**src/rtl/rom_boot_pkg.sv**
```systemverilog
// ============================================================================
// Module      : rom_boot_pkg
// Description : Shared state encoding and default widths for the ROM boot
//               sequencer.
// Revision    : 1.0 - initial release
// ============================================================================
`default_nettype none

package rom_boot_pkg;

    typedef enum logic [1:0] {
        LOAD  = 2'd0,
        WRITE = 2'd1,
        DONE  = 2'd2
    } boot_state_e;

    localparam int unsigned DEF_ADDR_WIDTH = 10;
    localparam int unsigned DEF_DATA_WIDTH = 16;
    localparam int unsigned DEF_BOOT_WORDS = 1024;

endpackage

`default_nettype wire

```
**src/rtl/rom_boot_sequencer.sv**
```systemverilog
// ============================================================================
// Module      : rom_boot_sequencer
// Description : Copies BOOT_WORDS words from a combinational ROM into
//               instruction memory, then releases the core. Optional checksum
//               check compiled in by ROM_BOOT_SEQUENCER_CHECKSUM_EN.
// Revision    : 1.0 - initial release
// ============================================================================
`default_nettype none

module rom_boot_sequencer
    import rom_boot_pkg::*;
#(
    parameter int ADDR_WIDTH = DEF_ADDR_WIDTH,
    parameter int DATA_WIDTH = DEF_DATA_WIDTH,
    parameter int BOOT_WORDS = DEF_BOOT_WORDS
) (
    input  logic                  clk,
    input  logic                  async_rst,
    input  logic                  Reboot,
    output logic [ADDR_WIDTH-1:0] RomAddress,
    input  logic [DATA_WIDTH-1:0] RomValue,
    output logic                  IMemWriteValid,
    input  logic                  IMemWriteReady,
    output logic [ADDR_WIDTH-1:0] IMemWriteAddress,
    output logic [DATA_WIDTH-1:0] IMemWriteData,
    output logic                  CoreResetHold,
    output logic                  BootDone,
    input  logic [DATA_WIDTH-1:0] ExpectedChecksum,
    output logic                  BootError
);

    localparam logic [ADDR_WIDTH-1:0] C_LAST_WORD = ADDR_WIDTH'(BOOT_WORDS - 1);

    boot_state_e           state_q;
    logic [ADDR_WIDTH-1:0] count_q;
    logic [DATA_WIDTH-1:0] data_q;
    logic                  valid_q;
    logic                  done_q;
    logic                  hold_q;

    logic xfer;
    logic last_xfer;
    logic reboot_ok;
    logic err_d;

    assign xfer      = valid_q & IMemWriteReady;
    assign last_xfer = xfer & (count_q == C_LAST_WORD);
    assign reboot_ok = (state_q == DONE) & Reboot;

`ifdef ROM_BOOT_SEQUENCER_CHECKSUM_EN
    logic [DATA_WIDTH-1:0] sum_q;
    logic [DATA_WIDTH-1:0] sum_d;
    logic                  err_q;

    // The last word joins the sum on the same edge the verdict is taken.
    assign sum_d = sum_q + data_q;
    assign err_d = (sum_d != ExpectedChecksum);

    always_ff @(posedge clk or posedge async_rst) begin
        if (async_rst) begin
            sum_q <= '0;
            err_q <= 1'b0;
        end else if (reboot_ok) begin
            sum_q <= '0;
            err_q <= 1'b0;
        end else if (xfer) begin
            sum_q <= sum_d;
            if (last_xfer) begin
                err_q <= err_d;
            end
        end
    end

    assign BootError = err_q;
`else
    logic unused_expected;

    assign unused_expected = ^ExpectedChecksum;
    assign err_d           = 1'b0;
    assign BootError       = 1'b0;
`endif

    always_ff @(posedge clk or posedge async_rst) begin
        if (async_rst) begin
            state_q <= LOAD;
            count_q <= '0;
            data_q  <= '0;
            valid_q <= 1'b0;
            done_q  <= 1'b0;
            hold_q  <= 1'b1;
        end else begin
            case (state_q)
                LOAD: begin
                    data_q  <= RomValue;
                    valid_q <= 1'b1;
                    state_q <= WRITE;
                end
                WRITE: begin
                    if (xfer) begin
                        valid_q <= 1'b0;
                        if (last_xfer) begin
                            state_q <= DONE;
                            done_q  <= 1'b1;
                            hold_q  <= err_d;
                        end else begin
                            count_q <= count_q + 1'b1;
                            state_q <= LOAD;
                        end
                    end
                end
                DONE: begin
                    if (Reboot) begin
                        count_q <= '0;
                        done_q  <= 1'b0;
                        hold_q  <= 1'b1;
                        state_q <= LOAD;
                    end
                end
                default: begin
                    state_q <= LOAD;
                    valid_q <= 1'b0;
                    done_q  <= 1'b0;
                    hold_q  <= 1'b1;
                end
            endcase
        end
    end

    assign RomAddress       = count_q;
    assign IMemWriteValid   = valid_q;
    assign IMemWriteAddress = count_q;
    assign IMemWriteData    = data_q;
    assign BootDone         = done_q;
    assign CoreResetHold    = hold_q;

endmodule

`default_nettype wire

```
**config.mk**
```make
export PLATFORM = ihp-sg13g2
export DESIGN_NAME = rom_boot_sequencer
export DESIGN_NICKNAME = d
export VERILOG_FILES = /design/src/rtl/rom_boot_pkg.sv /design/src/rtl/rom_boot_sequencer.sv
export SDC_FILE = /design/constraint.sdc
export NUM_CORES = 1
export LEC_CHECK = 0
export CAP_MARGIN = 30
export CORE_UTILIZATION = 56
export DETAILED_ROUTE_END_ITERATION = 10
export DONT_BUFFER_PORTS = 1
export PLACE_DENSITY = 0.73
export SYNTH_ARGS = -nofsm -noshare
export SYNTH_HDL_FRONTEND = slang
export SYNTH_SLANG_ARGS = --single-unit
```
**constraint.sdc**
```tcl
create_clock -name clk -period 2.8 [get_ports clk]
set_input_delay 0.28 -clock clk [delete_from_list [all_inputs] [get_ports clk]]
set_output_delay 0.28 -clock clk [all_outputs]
set_load 0.01 [all_outputs]
```
-- Yosys cells after proc, flatten, opt, wreduce, memory -nomap -nowiden
Index checks and enable logic that the tools add are counted.
Widths: inputs -> output; s select.
- equality and inequality tests: 7
- multiplexer cells: 18
- reductions and logical operators: 6
- bitwise operators: 4
- add/subtract/negate cells: 1
- operators by type and width (kind ; number):
    $mux 10 ; 3
    $pmux 10 s2 ; 1
    $add 10x1->10 const B ; 1
    $eq 10x10->1 const B ; 1
    $pmux 1 s3 ; 3
    $ne 2x2->1 const B ; 4
    $reduce_and 4->1 ; 2
    $mux 1 ; 7
    $mux 2 ; 3
    $pmux 2 s3 ; 1
    $reduce_and 2->1 ; 2
    $and 1x1->1 ; 2
    $eq 2x1->1 const B ; 1
    $eq 2x2->1 const B ; 1
    $logic_not 2->1 ; 1
    $not 1->1 ; 2
    $reduce_bool 2->1 ; 1
- input bits: 36
- word-level logic and storage cells: 42
- register bits: 31
- output and inout port bits: 40

-- Logic depth before layout (Yosys ltp)
Gate-level depths: netlist (run 1).
- word-level depth: 5
- depth in mapped cells: 6
- mapped depth without buffers: 4

-- Least setup slack after synthesis (run 1)
Ideal clock, no wire load.
- kind: register to register
- start point: reg count_q[0], in the netlist IMemWriteAddress[0]
- end point: reg count_q[7], in the netlist IMemWriteAddress[7]
- data required time: 2.662 ns
- setup time: 0.138 ns
- stages on the path, launching flop included: 6
- arrival time: 0.872 ns
- path slack: 1.790 ns
- buffers on the path: 1
- period minus slack after synthesis: 1.010 ns
- cell sequence: dfrbpq_1 nand4_1 buf_4 nor3_2 and3_1 a221oi_1
- longest elaborated chain between the ends: 4
- elaborated cells between the ends (all ways): 8
- those cells by class: add/sub (1); eq/ne (2); mux (3); bitwise (1); reduce/logical (1)
- ends and longest elaborated chain (element ; RTL line ; text):
    start: declaration ; rom_boot_sequencer.sv:35 ; logic [ADDR_WIDTH-1:0] count_q;
    start signal: assignment ; rom_boot_sequencer.sv:106 ; count_q <= count_q + 1'b1;
    $add 10x1->10 / $eq 10x10->1 (equally long branches) ; rom_boot_sequencer.sv:106, rom_boot_sequencer.sv:47 ;
    $mux 10 / $and 1x1->1 (equally long branches) ; rom_boot_sequencer.sv:101, rom_boot_sequencer.sv:47 ;
    $mux 10 / $ne 2x2->1 (equally long branches) ; - ;
    $pmux 10 s2 / $reduce_and 4->1 (equally long branches) ; - ;
Several ways; a longest one is shown, not always the timed one. The select of a mux whose other input is x is not followed.
A chain may end at the register's enable or synchronous reset.

-- Worst setup path after layout (run 1)
- start point: reg count_q[1], in the netlist IMemWriteAddress[1]
- end point: reg count_q[0], in the netlist IMemWriteAddress[0]
- longest elaborated chain between the ends: 4
- ends and longest elaborated chain (element ; RTL line ; text):
    $eq 10x10->1 ; rom_boot_sequencer.sv:47 ; assign last_xfer = xfer & (count_q == C_LAST_WORD);
    $and 1x1->1 ; rom_boot_sequencer.sv:47 ;
    $ne 2x2->1 (no line) ; - ;
    $reduce_and 4->1 (no line) ; - ;
No other way between the ends.

==> summary.md, run 1 <==
| Metric | Value |
|---|---|
| Min-Delay Path Class | `input pin to register` |
| RePlAce Congestion | `around 0.47` |
| Core Area | `0.00474 mm²` |
| Post-Synthesis Cells | `148` |
| 1st-pass router iterations | `4` |
| Height of the chip | `105 µm` |
| Complex-gate fraction of the synthesized area | `between 10% and 20%` |
| Clock sink total | `31` |
| Syn_nets | `roughly 180` |
| Unique cell type count in the Yosys netlist | `28` |
| Synth-to-layout area growth | `2.11%` |
| Setup bufs post-CTS | `0` |
| Cell area after synthesis | `between 0.002 and 0.003 mm²` |
| PostCTS Resize Cnt | `0` |
| Worst slack, placed | `about 1400 ps` |
| Ant. Diodes | `0` |
| Layout Nets | `~190` |
| Fmax | `683 MHz` |
| Total power | `0.814 mW` |
| DR vias/cell | `~7` |
| Global-route wire length before repair | `7450 µm` |
| Register-to-register setup slack | `1340 ps` |
| Fraction of synthesized area in multiplexers | `between 10% and 20%` |
| Clock-pin slew on the worst setup and hold paths | `around 40 ps` |
| Number of port buffers | `0` |
| RR Endpoint | `IMemWriteAddress[0]` |
| Hold path startpoint | `RomValue[8]` |
| Hpwl dp | `around 3800 µm` |
| Total track usage | `6.36%` |
| Flops & latches, synth | `31` |
| Endpoints failing setup | `0` |
| Power Density | `~290 mW/mm²` |
| RR Startpoint | `IMemWriteAddress[1]` |
| Root buffer cell | `buf_4` |
| Slack of the critical path | `1340 ps` |
| Crit share post-route | `roughly 52%` |
| Cell count of the worst reg-to-reg path | `4` |
| Routed len/inst | `31.9 µm` |
| Worst IR Drop VDD | `759 µV` |
| Slew Limit Fails | `0` |
| RSZ-0062 raised after global routing | `no` |
| Placed Cells | `approximately 140` |
| Worst Hold End | `IMemWriteData[8]` |
| DR iter-0 viols | `62` |
| Hold-fix buffers, CTS | `0` |
| Top_reg_cell synth | `dfrbpq_1` |
| CP Data Required Time | `roughly 2900 ps` |
| Min Tclk post-route | `1460 ps` |
| Grt ovf | `0` |
| Final hold vios | `0` |
| Starting Density | `between 50 and 60%` |
| Kind of critical path | `register to register` |
| Non-Filler Instances | `approximately 150` |
| Xor and xnor area share after synthesis | `0%` |
| Rows | `18` |
| CTS H-Tree Depth | `3` |
| Initial antenna violation count | `0` |
| Die X | `~110 µm` |
| Simple-gate share of the synthesized area | `between 10% and 20%` |
| Hold path depth | `1` |
| Final TNS setup | `0 ps` |
| # IOs | `76` |
| Leak pwr | `around 130 nW` |
| Worst hold margin | `slightly below 200 ps` |
| DRC errors left | `0` |
| Max-slew headroom | `between 80% and 90%` |
| Vias in the first global route | `roughly 1100` |
| Status | `completed` |
| Startpoint Class | `register` |
| Worst Clk Skew | `between 4 and 5 ps` |
| Routed wire length | `about 5000 µm` |
| Pin count of the biggest net entering global routing | `9` |
| Worst-Skew Late Latency | `around 210 ps` |
| Worst setup EP type | `register` |
| Critical path data arrival time | `1560 ps` |
| TritonCTS buffer count | `9` |
| Max-cap violations | `0` |
| ANT nets after route | `0` |
| CTS tree | `done` |
| Worst-Margin Slew | `between 400 and 500 ps` |
| DIE AREA | `between 0.01 and 0.015 mm²` |
| Vias | `between 1000 and 1500` |
| Warnings from Yosys | `1` |
| Tap cells | `0` |
| Pins over their fanout limit | `0` |
| CP max FO | `8` |
| Filler instances | `around 250` |
| Seq/Total Area, Yosys | `between 50% and 60%` |
| Metal2 WL | `~2700 µm` |
| Largest family of logic cells by synthesized area | `simple AND/OR/NAND/NOR gates` |
| Syn avg cell area | `18.6 µm²` |
| Metal3 routed WL | `2150 µm` |
| DR WL Metal4 | `around 48 µm` |
| Longest Clk Path Bufs | `2` |
| Share of post-route cells with drive strength above 1 | `under 10%` |
## critical path: stages (launching register included)
cell	delay, ps
dfrbpq_1	320
nand4_1	420
nor3_1	330
or4_1	150
and3_1	120
## layout make-up
class | instances | area, µm² | share of cell area (%)
timing repair buffer | 12 | 87.1 | 3.09
multi-input combinational | 92 | 1030 | 36.7
sequential | 31 | 1520 | 53.9
clock buffer | 9 | 131 | 4.64
tie | 1 | 7.26 | 0.258
inverter | 6 | 32.7 | 1.16
clock inverter | 1 | 5.44 | 0.193
## synthesized netlist by cell type (2+ instances only)
cell | number | area share [%]
buf_1 | 13 | 3.4
a21o_1 | 2 | 0.92
o21ai_1 | 11 | 3.6
nor3_1 | 5 | 1.6
dfrbpq_1 | 31 | 55
a221oi_1 | 4 | 2.1
mux2_1 | 16 | 11
nand2_1 | 14 | 3.7
a21oi_1 | 7 | 2.3
nor4_1 | 4 | 1.6
nand4_1 | 3 | 1.2
buf_4 | 2 | 1.1
a22oi_1 | 3 | 1.2
and2_1 | 4 | 1.3
buf_2 | 2 | 0.66
and3_1 | 3 | 1.4
inv_1 | 6 | 1.2
or4_1 | 2 | 1.1
nor2_1 | 5 | 1.3
nand3_1 | 3 | 0.99
## worst max path at each step
stage | from | end | slack, ps | cells after the start
floorplan | async_rst | BootDone | 1780 | 1
global placement | IMemWriteAddress[1] | IMemWriteAddress[7] | 1350 | 4
detailed placement | IMemWriteAddress[1] | IMemWriteAddress[7] | 1350 | 4
CTS | IMemWriteAddress[1] | IMemWriteAddress[0] | 1340 | 4
global route | IMemWriteAddress[1] | IMemWriteAddress[0] | 1190 | 4
finish | IMemWriteAddress[1] | IMemWriteAddress[0] | 1340 | 4
## cell usage in the layout (no fill, tap or decap)
master,instances
buf_1,12
nor2_2,1
and3_1,3
nor3_2,1
nand2b_1,1
nand4_1,3
a221oi_1,4
mux2_1,16
or4_1,2
inv_1,7
o21ai_1,11
nor3_1,5
buf_4,9
nand2_1,14
nand2b_2,1
tielo,1
nor2_1,5
nor2b_1,1
nor4_1,4
a21o_1,2
a22oi_1,3
a21oi_1,7
nand3_1,3
dfrbpq_1,31
and2_1,4
and4_1,1
## state kept, by name, indices dropped and copies added (netlist names)
name	cells
IMemWriteValid	1
IMemWriteAddress	10
state_q	2
BootDone	1
IMemWriteData	16
CoreResetHold	1
## metal layers
metal	up-vias	GRT usage (%)	part of all wire [%]
Metal1	548	-	-
Metal5	-	0	0
Metal2	498	17.2	55
Metal4	0	0	0.99
Metal3	13	9.25	44
## through the flow
step           instance area (µm²)  util [%]
2_1_floorplan                 2760         -
3_3_place_gp                  2680      56.6
3_5_place_dp                  2680      56.6
4_1_cts                       2820      59.5
5_1_grt                       2820      59.5
6_report                      2820      59.5
## power breakdown
group	total, mW	switching, mW	internal (mW)
Sequential	0.590	0	0.590
Clock	0.218	0.0992	0.118
Combinational	0.00706	0.00600	0.00104
## logic make-up after synthesis
logic type,Yosys count
AND/OR/NAND/NOR,49
flip-flops,31
AO/OA/AOI/OAI,27
buffers and inverters,24
multiplexers,16
other,1
Note: power is estimated with default switching activity, not from simulation.
==> inputs of run 2 (changes only) <==
==> constraint.sdc (replaced) <==
create_clock -name clk -period 1.5 [get_ports clk]
set_input_delay 0.15 -clock clk [delete_from_list [all_inputs] [get_ports clk]]
set_output_delay 0.15 -clock clk [all_outputs]
set_load 0.01 [all_outputs]
==> run 2 against run 1 <==
Final cell count rose by 3.3%. Routed wire length fell by 1.1%. Clock power rose by 85%. Register-to-register slack got worse by 1100 ps. Critical endpoint is now IMemWriteAddress[7]. Largest cell class unchanged.
==> summary.md, run 2 (synthesis results as in run 1) <==
| Metric | Value |
|---|---|
| Final hold vios | `0` |
| CP Data Required Time | `1580 ps` |
| Min-Delay Path Class | `input pin to register` |
| DIE AREA | `about 0.011 mm²` |
| Grt ovf | `0` |
| Pins over their fanout limit | `0` |
| Core Area | `around 0.0047 mm²` |
| Max-slew headroom | `roughly 90%` |
| Commonest non-fill, non-tap cells in the layout | `dfrbpq_1, buf_1, mux2_1, nand2_1, o21ai_1` |
| CP top delay family | `simple AND/OR/NAND/NOR gates` |
| Leak pwr | `roughly 130 nW` |
| Ant. Diodes | `0` |
| CTS H-Tree Depth | `3` |
| Power Density | `about 530 mW/mm²` |
| Kind of critical path | `register to register` |
| Cell Chain, Critical Path | `nand4_1, nor3_2, and3_1, a221oi_1` |
| Max-cap violations | `0` |
| Filler instances | `about 240` |
| Endpoints failing setup | `0` |
| WP buf/inv | `0` |
| DR vias/cell | `~7.0` |
| Status | `completed` |
| Global-route wire length before repair | `~7500 µm` |
| Fmax | `between 800 and 900 MHz` |
| Min Tclk post-route | `between 1000 and 1500 ps` |
| RePlAce Congestion | `approximately 0.48` |
| Worst-Skew Late Latency | `220 ps` |
| Height of the chip | `around 110 µm` |
| Final TNS setup | `0 ps` |
| Post-route cell area | `around 0.0029 mm²` |
| Routed len/inst | `slightly above 30 µm` |
| Vias | `1105` |
| Worst-Margin Slew | `around 260 ps` |
| Crit share post-route | `83.2%` |
| Layout Nets | `roughly 190` |
| Most common cell after layout, fill and taps aside | `dfrbpq_1` |
| Vias in the first global route | `1120` |
| RSZ-0062 raised after global routing | `no` |
| Tap cells | `0` |
| Rows | `18` |
| Pin count of the biggest net entering global routing | `9` |
| # IOs | `76` |
| TritonCTS buffer count | `9` |
| CTS tree | `done` |
| DR iter-0 viols | `50` |
| CP max FO | `7` |
| Max FFs per register | `16` |
| DRC errors left | `0` |
| 1st-pass router iterations | `4` |
| Multi-input logic area | `0.00103 mm²` |
| Total track usage | `under 10%` |
| Starting Density | `between 50% and 60%` |
| Hold-fix buffers, CTS | `0` |
| Number of port buffers | `0` |
| Area after DPL | `0.00272 mm²` |
| Worst Clk Skew | `6.04 ps` |
| Synth-to-layout area growth | `3.42%` |
| Worst setup EP type | `register` |
| Longest Clk Path Bufs | `2` |
| Share of post-route cells with drive strength above 1 | `7.64%` |
| Clock sink total | `31` |
| Startpoint Class | `register` |
| PostCTS Resize Cnt | `0` |
| CP max stage cell | `dfrbpq_1` |
| Die X | `105 µm` |
| Worst IR Drop VDD | `between 4000 and 5000 µV` |
| Slowest stage delay, CP | `around 290 ps` |
| Critical path data arrival time | `approximately 1300 ps` |
| Root buffer cell | `buf_4` |
| Clock-pin slew on the worst setup and hold paths | `about 40 ps` |
| Setup bufs post-CTS | `0` |
| Hpwl dp | `roughly 3800 µm` |
| Slew Limit Fails | `0` |
| Reg area | `approximately 0.0015 mm²` |
| Routed wire length | `a little under 5000 µm` |
| Initial antenna violation count | `0` |
| ANT nets after route | `0` |
[run 2: changes by cell type in the layout (fill, tap and decap cells not counted)]
| cell | change |
|---|---|
| buf_1 | +5 |
[run 2: worst paths after layout]
check / startpoint / slack (ps) / to / depth (start not counted)
setup / recovery: IMemWriteAddress[2] / 250 / IMemWriteAddress[7] / 4
max in group asynchronous: async_rst / 1050 / IMemWriteAddress[7] / 2
setup reg to reg: IMemWriteAddress[2] / 250 / IMemWriteAddress[7] / 4
hold reg to reg: CoreResetHold / 310 / CoreResetHold / 2
hold / removal: RomValue[5] / 60 / IMemWriteData[5] / 1
min in group asynchronous: async_rst / 160 / IMemWriteAddress[4] / 1
[run 2: where the power goes]
group | switching [mW] | internal [mW] | total [mW]
combinational | 0.0110 | 0.00194 | 0.0129
clock | 0.182 | 0.221 | 0.403
sequential | 0 | 1.10 | 1.10
[run 2: stage by stage]
| stage | worst slack [ps] | hold slack (ps) | std cells | power, mW | utilization (%) |
|---|---|---|---|---|---|
| after global routing | 170 | 39.0 | 157 | 1.56 | 60.2 |
| after global placement | 280 | 280 | 147 | 1.13 | 57.4 |
| after detailed placement | 259 | 280 | 147 | 1.13 | 57.4 |
| after floorplan | 490 | 271 | 148 | 1.12 | - |
| final | 251 | 59.8 | 157 | 1.52 | 60.2 |
| after CTS | 245 | 49.0 | 157 | 1.53 | 60.2 |
[run 2: final cells by class]
class                   count  share of cell area, %
flip-flops and latches     31                   53.2
multi-input cells          92                   36.3
clock buffers               9                   4.58
repair buffers             17                   4.33
inverters                   6                   1.15
tie cells                   1                  0.254
clock inverters             1                  0.191
[run 2: metal layers]
metal / wire (µm) / up-vias / GRT usage, %
Metal3: 2190 / 16 / 10.0
Metal1: - / 560 / -
Metal5: 0 / - / 0
Metal2: 2530 / 529 / 16.7
Metal4: 79 / 0 / 0
